<file path="src/rtl/calc_pkg.sv">
// Shared constants and types for the hex calculator core:
// keycodes, operator encodings, multiplier control state.
package calc_pkg;

    localparam logic [4:0] KEY_CE  = 5'b00001;
    localparam logic [4:0] KEY_DEL = 5'b00010;
    localparam logic [4:0] KEY_CA  = 5'b00011;
    localparam logic [4:0] KEY_EQ  = 5'b00100;
    localparam logic [4:0] KEY_SQR = 5'b01100;

    localparam logic       KEY_DIGIT_PFX = 1'b1;
    localparam logic [2:0] KEY_OP_PFX    = 3'b010;

    typedef enum logic [1:0] {
        OP_NONE = 2'b00,
        OP_ADD  = 2'b01,
        OP_MUL  = 2'b10,
        OP_SUB  = 2'b11
    } op_e;

    typedef enum logic [1:0] {
        MS_IDLE = 2'b00,
        MS_MUL  = 2'b01,
        MS_DONE = 2'b10
    } mstate_e;

    // What to do with the product once the multiplier finishes
    typedef enum logic [1:0] {
        MK_EQ    = 2'b00,
        MK_CHAIN = 2'b01,
        MK_SQR   = 2'b10
    } mkind_e;

endpackage

</file>
<file path="src/rtl/calc_seq_mult.sv">
// Shift-add multiplier: start/a/b in, product[2W-1:0] out.
// One partial product per cycle, W cycles; done pulses when product is final.
module calc_seq_mult #(
    parameter int W = 16
) (
    input  logic           clock,
    input  logic           reset,
    input  logic           start,
    input  logic [W-1:0]   a,
    input  logic [W-1:0]   b,
    output logic           done,
    output logic [2*W-1:0] product
);

    localparam int CW = $clog2(W + 1);

    logic [2*W-1:0] acc_q, acc_d;
    logic [2*W-1:0] mc_q, mc_d;
    logic [W-1:0]   mp_q, mp_d;
    logic [CW-1:0]  cnt_q, cnt_d;
    logic           run_q, run_d;
    logic           done_q, done_d;

    // The start cycle already accumulates bit 0, so W-1 more remain.
    always_comb begin
        acc_d  = acc_q;
        mc_d   = mc_q;
        mp_d   = mp_q;
        cnt_d  = cnt_q;
        run_d  = run_q;
        done_d = 1'b0;
        if (start) begin
            acc_d = b[0] ? {{W{1'b0}}, a} : '0;
            mc_d  = {{(W-1){1'b0}}, a, 1'b0};
            mp_d  = b >> 1;
            cnt_d = CW'(1);
            run_d = 1'b1;
        end else if (run_q) begin
            acc_d = acc_q + (mp_q[0] ? mc_q : '0);
            mc_d  = mc_q << 1;
            mp_d  = mp_q >> 1;
            cnt_d = cnt_q + CW'(1);
            if (cnt_q == CW'(W - 1)) begin
                run_d  = 1'b0;
                done_d = 1'b1;
            end
        end
    end

    always_ff @(posedge clock) begin
        if (reset) begin
            acc_q  <= '0;
            mc_q   <= '0;
            mp_q   <= '0;
            cnt_q  <= '0;
            run_q  <= 1'b0;
            done_q <= 1'b0;
        end else begin
            acc_q  <= acc_d;
            mc_q   <= mc_d;
            mp_q   <= mp_d;
            cnt_q  <= cnt_d;
            run_q  <= run_d;
            done_q <= done_d;
        end
    end

    assign done    = done_q;
    assign product = acc_q;

endmodule

</file>
<file path="src/rtl/calc_core_param.sv">
// NDIG-digit hex calculator core: key handling, X/Y/op/overflow registers,
// add/sub datapath, chained operators and a multi-cycle multiplier.
// Ports: clock, reset, newkey, keycode[4:0] in; key_ready, key_dropped,
//        busy, value_out[W-1:0], overflow out.
module calc_core_param
    import calc_pkg::*;
#(
    parameter int NDIG = 4,
    localparam int W = 4 * NDIG
) (
    input  logic         clock,
    input  logic         reset,
    input  logic         newkey,
    input  logic [4:0]   keycode,
    output logic         key_ready,
    output logic         key_dropped,
    output logic         busy,
    output logic [W-1:0] value_out,
    output logic         overflow
);

    logic [W-1:0] x_q, x_d, y_q, y_d;
    op_e          op_q, op_d, mop_q, mop_d;
    mkind_e       mk_q, mk_d;
    mstate_e      st_q, st_d;
    logic         ovf_q, ovf_d, ld_q, ld_d, drop_q, drop_d;

    logic           accept, mul_start, mul_done;
    logic [W-1:0]   mul_a, mul_b;
    logic [2*W-1:0] mul_p;

    logic         is_dig, is_op, is_ce, is_del, is_ca, is_eq, is_sqr;
    logic [3:0]   dig;
    op_e          kop;
    logic [W:0]   sum;
    logic [W-1:0] res;
    logic         res_ov;

    assign is_dig = keycode[4] == KEY_DIGIT_PFX;
    assign is_op  = (keycode[4:2] == KEY_OP_PFX) && (keycode[1:0] != 2'b00);
    assign is_ce  = keycode == KEY_CE;
    assign is_del = keycode == KEY_DEL;
    assign is_ca  = keycode == KEY_CA;
    assign is_eq  = keycode == KEY_EQ;
    assign is_sqr = keycode == KEY_SQR;
    assign dig    = keycode[3:0];
    assign kop    = op_e'(keycode[1:0]);

    // Pending add/sub evaluated on Y (left) and X (right)
    assign sum    = {1'b0, y_q} + {1'b0, x_q};
    assign res    = (op_q == OP_SUB) ? (y_q - x_q) : sum[W-1:0];
    assign res_ov = (op_q == OP_SUB) ? (y_q < x_q) : sum[W];

    // Multiplier control FSM
    always_ff @(posedge clock) begin
        if (reset) st_q <= MS_IDLE;
        else       st_q <= st_d;
    end

    always_comb begin
        st_d = st_q;
        case (st_q)
            MS_IDLE: if (mul_start) st_d = MS_MUL;
            MS_MUL:  if (mul_done)  st_d = MS_DONE;
            MS_DONE: st_d = MS_IDLE;
            default: st_d = MS_IDLE;
        endcase
    end

    always_comb begin
        busy      = st_q != MS_IDLE;
        key_ready = ~busy;
        accept    = newkey & key_ready;
    end

    // Register datapath
    always_comb begin
        x_d       = x_q;
        y_d       = y_q;
        op_d      = op_q;
        ovf_d     = ovf_q;
        ld_d      = ld_q;
        mk_d      = mk_q;
        mop_d     = mop_q;
        mul_start = 1'b0;
        mul_a     = y_q;
        mul_b     = x_q;
        drop_d    = newkey & busy;
        if (st_q == MS_DONE) begin
            x_d   = mul_p[W-1:0];
            ovf_d = ovf_q | (|mul_p[2*W-1:W]);
            case (mk_q)
                MK_EQ: begin
                    y_d  = '0;
                    op_d = OP_NONE;
                end
                MK_CHAIN: begin
                    y_d  = mul_p[W-1:0];
                    op_d = mop_q;
                end
                default: ;
            endcase
        end else if (accept) begin
            ld_d = 1'b0;
            unique case (1'b1)
                is_dig: begin
                    ld_d = 1'b1;
                    if (!ld_q)
                        x_d = {{(W-4){1'b0}}, dig};
                    else if (x_q[W-1:W-4] == 4'h0)
                        x_d = {x_q[W-5:0], dig};
                end
                is_ce: begin
                    x_d   = '0;
                    ovf_d = 1'b0;
                end
                is_del: x_d = {4'h0, x_q[W-1:4]};
                is_ca: begin
                    x_d   = '0;
                    y_d   = '0;
                    op_d  = OP_NONE;
                    ovf_d = 1'b0;
                end
                is_eq: begin
                    case (op_q)
                        OP_ADD, OP_SUB: begin
                            x_d   = res;
                            ovf_d = ovf_q | res_ov;
                            y_d   = '0;
                            op_d  = OP_NONE;
                        end
                        OP_MUL: begin
                            mul_start = 1'b1;
                            mk_d      = MK_EQ;
                        end
                        default: begin
                            y_d  = '0;
                            op_d = OP_NONE;
                        end
                    endcase
                end
                is_sqr: begin
                    mul_a     = x_q;
                    mul_start = 1'b1;
                    mk_d      = MK_SQR;
                end
                is_op: begin
                    if (op_q != OP_NONE && ld_q) begin
                        if (op_q == OP_MUL) begin
                            mul_start = 1'b1;
                            mk_d      = MK_CHAIN;
                            mop_d     = kop;
                        end else begin
                            x_d   = res;
                            y_d   = res;
                            op_d  = kop;
                            ovf_d = ovf_q | res_ov;
                        end
                    end else begin
                        y_d  = x_q;
                        op_d = kop;
                    end
                end
                // unassigned codes leave everything, including last_digit
                default: ld_d = ld_q;
            endcase
        end
    end

    always_ff @(posedge clock) begin
        if (reset) begin
            x_q    <= '0;
            y_q    <= '0;
            op_q   <= OP_NONE;
            ovf_q  <= 1'b0;
            ld_q   <= 1'b0;
            drop_q <= 1'b0;
            mk_q   <= MK_EQ;
            mop_q  <= OP_NONE;
        end else begin
            x_q    <= x_d;
            y_q    <= y_d;
            op_q   <= op_d;
            ovf_q  <= ovf_d;
            ld_q   <= ld_d;
            drop_q <= drop_d;
            mk_q   <= mk_d;
            mop_q  <= mop_d;
        end
    end

    calc_seq_mult #(.W(W)) u_mult (
        .clock   (clock),
        .reset   (reset),
        .start   (mul_start),
        .a       (mul_a),
        .b       (mul_b),
        .done    (mul_done),
        .product (mul_p)
    );

    assign value_out   = x_q;
    assign overflow    = ovf_q;
    assign key_dropped = drop_q;

endmodule

</file>
<file path="config.mk">
export PLATFORM = ihp-sg13g2
export DESIGN_NAME = calc_core_param
export DESIGN_NICKNAME = d
export VERILOG_FILES = /design/src/rtl/calc_pkg.sv /design/src/rtl/calc_seq_mult.sv /design/src/rtl/calc_core_param.sv
export SDC_FILE = /design/constraint.sdc
export NUM_CORES = 1
export LEC_CHECK = 0
export ABC_AREA = 1
export BUFFER_PORTS_ARGS = -buffer_cell sg13g2_buf_2
export CORE_ASPECT_RATIO = 2
export CORE_MARGIN = 20
export CORE_UTILIZATION = 55
export DETAILED_ROUTE_END_ITERATION = 10
export PLACE_DENSITY = 0.78
export SLEW_MARGIN = 20
export SYNTH_ARGS = -nofsm -noshare
export SYNTH_HDL_FRONTEND = slang
export SYNTH_SLANG_ARGS = --single-unit
export TNS_END_PERCENT = 30
</file>
<file path="constraint.sdc">
create_clock -name clock -period 3.04 [get_ports clock]
set_input_delay 0.608 -clock clock [delete_from_list [all_inputs] [get_ports clock]]
set_output_delay 0.608 -clock clock [all_outputs]
set_load 0.1 [all_outputs]
</file>
==> impl_metrics.toml <==
[worst_setup_path]
crit_required_ns = 3.28
cp-start-kind = "flip-flop"
rr_worst_depth = 34
reg2reg_slack_ns = 0.19
r2r-start = "u_mult.mp_q[0]"
crit_top_cell = "nand2_2"
startpoint = "u_mult.mp_q[0]"
r2r_end = "u_mult.product[30]"
cp.arrival_ns = 3.09
crit_path_end_kind = "flip-flop"
max_stage_delay_ns = 0.19
worstSetupPathType = "flip-flop to flip-flop"
cp-endpoint = "u_mult.product[30]"
worstPathMaxFanout = 5
crit_slowest_cell = "dfrbpq_2"

[routing]
drt-total-wl_mm = 35.7
avgRoutedWirePerCell_um = 23.6
via_per_inst = 6.29
metal3_wirelength_mm = 11.3
drtIter0Drc = 781
route.vias.total = 9519
drcViolationCount = 0
metal4_length_mm = 5.28
first_pass_iters = 5
postRouteAntennaNets = 0
drt-metal2-wl_mm = 19.0

[sta]
skew_ns = 0.00513
fin_crit_sh_pct = 93.7
tightest_slew_ns = 0.467
fanout_violations = 1
slew_viol_final = 0
post-route-min-period_ns = 2.85
hold_violations = 0
setup_viol = 0
fmax_ghz = 0.351
slew_headroom_pct = 81.4
rsz0062_at_grt = "true"

[synthesis]
syn_area_mm2 = 0.0163
syn_inst = 1272
ys_types = 32
syn_avg_cell_area_um2 = 12.8
ys.warnings.count = 1
synth_top_area_cell = "dfrbpq_1"
synth-seq-area-share_pct = 38.5
ys_ff_latch = 128
synth_top_area_share_pct = 38.5
synth_top_cells_by_area = "dfrbpq_1 (39%), a21oi_1 (10%), nand2_1 (7.8%)"

[cts]
tritoncts = "built"
clock_latency_ns = 0.37
cts_buffers = 49
cts_sinks = 128
cts-root-buf = "buf_8"
cts_htree_levels = 5
clk_pin_slew_ns = 0.02
cts_hold_buffers = 0
cts.path.max_buffers = 3

[die]
die_w_um = 162
nWellTaps = 0
dieArea_mm2 = 0.0458
initial_utilization_pct = 56.3
core_region_area_mm2 = 0.0289
die_h_um = 283
rows = 63
boundaryPins = 28

[power]
ir_drop_v = 0.00692
p_per_area_mw_per_mm2 = 258
p_leak_nw = 699

[placement]
hpwl_mm = 28.3
port_buffers = 27
post_dp_cell_area_mm2 = 0.0173
place_congestion = 0.586

[grt]
grt-ovfl-total = 0
grt_pass1_wl_mm = 55.6
grt_max_degree = 17
antenna_found_initial = 0
grt.total_usage_pct = 10.5
grt_pass1_vias = 8531

[min_path]
hp-class = "flip-flop to flip-flop"

[final_layout]
post-route-util_pct = 65.8
diodes = 0
final_area_mm2 = 0.0190
layout-drive-gt1-share_pct = 8.33
area_growth_syn_to_layout_pct = 16.9
nets = 1523

[status]
violations = "fanout limit"
outcome = "complete, but fails checks"

[job]
maxCapViolCount = 0
-- how the worst min path moves through the flow --
| stage | from | cells after the start | endpoint |
|---|---|---|---|
| CTS | u_mult.done | 2 | st_q[1] |
| global route | u_mult.done | 2 | st_q[1] |
| finish | u_mult.done | 2 | st_q[1] |
| floorplan | u_mult.done | 2 | st_q[1] |
| detailed placement | u_mult.done | 2 | st_q[1] |
| global placement | u_mult.done | 2 | st_q[1] |
-- sequential cells by signal, indices dropped and copies added, names as in the netlist, 2 cells and up --
| name | count |
|---|---|
| u_mult.product | 32 |
| u_mult.mc_q | 31 |
| value_out | 16 |
| y_q | 16 |
| u_mult.mp_q | 15 |
| u_mult.cnt_q | 5 |
| mk_q | 2 |
| mop_q | 2 |
| op_q | 2 |
| st_q | 2 |
-- cells by family after synthesis --
logic type | Yosys count | share of synthesized area (%)
flops | 128 | 38.5
xor+xnor | 23 | 2.05
buf+inv | 243 | 10.6
simple gates | 486 | 25.0
other cells | 1 | 0.0446
compound gates | 390 | 23.6
mux | 1 | 0.111
-- layout by cell type, fill, tap and decap left out --
cell / netlist / final
a21oi_1: 185 / 184
nand2_1: 176 / 174
inv_1: 150 / 150
tiehi: 1 / 128
buf_1: 78 / 127
dfrbpq_1: 128 / 123
o21ai_1: 113 / 113
nor2_1: 96 / 96
nand3_1: 59 / 59
a22oi_1: 50 / 50
nor3_1: 37 / 37
nand2_2: 35 / 37
a221oi_1: 35 / 35
buf_8: 8 / 33
buf_2: 1 / 30
nor2b_1: 27 / 26
nand2b_1: 18 / 18
xnor2_1: 18 / 18
buf_16: 2 / 16
nand3b_1: 13 / 13
and3_1: 8 / 8
and2_1: 7 / 7
a21o_1: 6 / 6
nand4_1: 5 / 5
xor2_1: 5 / 5
dfrbpq_2: 0 / 5
nor4_1: 4 / 4
a21oi_2: 1 / 2
inv_4: 1 / 1
nor2b_2: 0 / 1
or2_2: 1 / 1
mux2_1: 1 / 1
-- power by group --
group / switching (mW) / internal, mW
registers: 0.0326 / 2.33
logic: 0.255 / 0.0973
clock network: 0.626 / 1.56
-- critical path: cells and delay by family, from the launching register on --
family | cells | cell delay (ns)
AND/OR/NAND/NOR | 32 | 2.28
flip-flops | 1 | 0.19
AO/OA/AOI/OAI | 2 | 0.24
-- routing by layer --
metal   vias up  global-route usage, %  share of wire, %
Metal2     4115                   30.6                53
Metal1     4755                      -                 -
Metal3      637                   11.9                32
Metal5        -                      0              0.14
Metal4       12                   1.98                15
-- cell usage after synthesis --
| cell type | number |
|---|---|
| a21oi_2 | 1 |
| nor2b_1 | 27 |
| buf_2 | 1 |
| nand3b_1 | 13 |
| or2_2 | 1 |
| a221oi_1 | 35 |
| nor2_1 | 96 |
| mux2_1 | 1 |
| buf_4 | 2 |
| inv_1 | 150 |
| and3_1 | 8 |
| a22oi_1 | 50 |
| buf_1 | 78 |
| tiehi | 1 |
| buf_16 | 2 |
| dlygate4sd2_1 | 1 |
| nand2_1 | 176 |
| nand3_1 | 59 |
| and2_1 | 7 |
| a21oi_1 | 185 |
| dfrbpq_1 | 128 |
| inv_4 | 1 |
| nand2_2 | 35 |
| xor2_1 | 5 |
| o21ai_1 | 113 |
| xnor2_1 | 18 |
| buf_8 | 8 |
| nand4_1 | 5 |
| nor3_1 | 37 |
| nor4_1 | 4 |
| a21o_1 | 6 |
| nand2b_1 | 18 |
-- per-stage QoR --
step	instances	hold slack (ns)	setup WS, ns	total power [mW]	TNS, ns
floorplan	1399	0.260	0.176	2.63	0
global placement	1441	0.268	0.235	2.71	0
detailed placement	1441	0.277	0.143	2.71	0
CTS	1490	0.283	0.122	4.90	0
global route	1513	0.309	-0.0529	5.04	-0.100
finish	1513	0.283	0.190	4.90	0
-- area by class of cell --
cell class	count	area (um^2)
clock buffers	49	1500
fillers	1592	9900
inverters	151	827
multi-input cells	900	8290
flip-flops and latches	128	6280
tie cells	128	929
repair buffers	157	1190
-- repair_timing --
item	in CTS	in global routing
setup buffers	0	23
setup endpoints to repair	0	8
gates resized for setup	0	10
(Power assumes the default switching activity.)
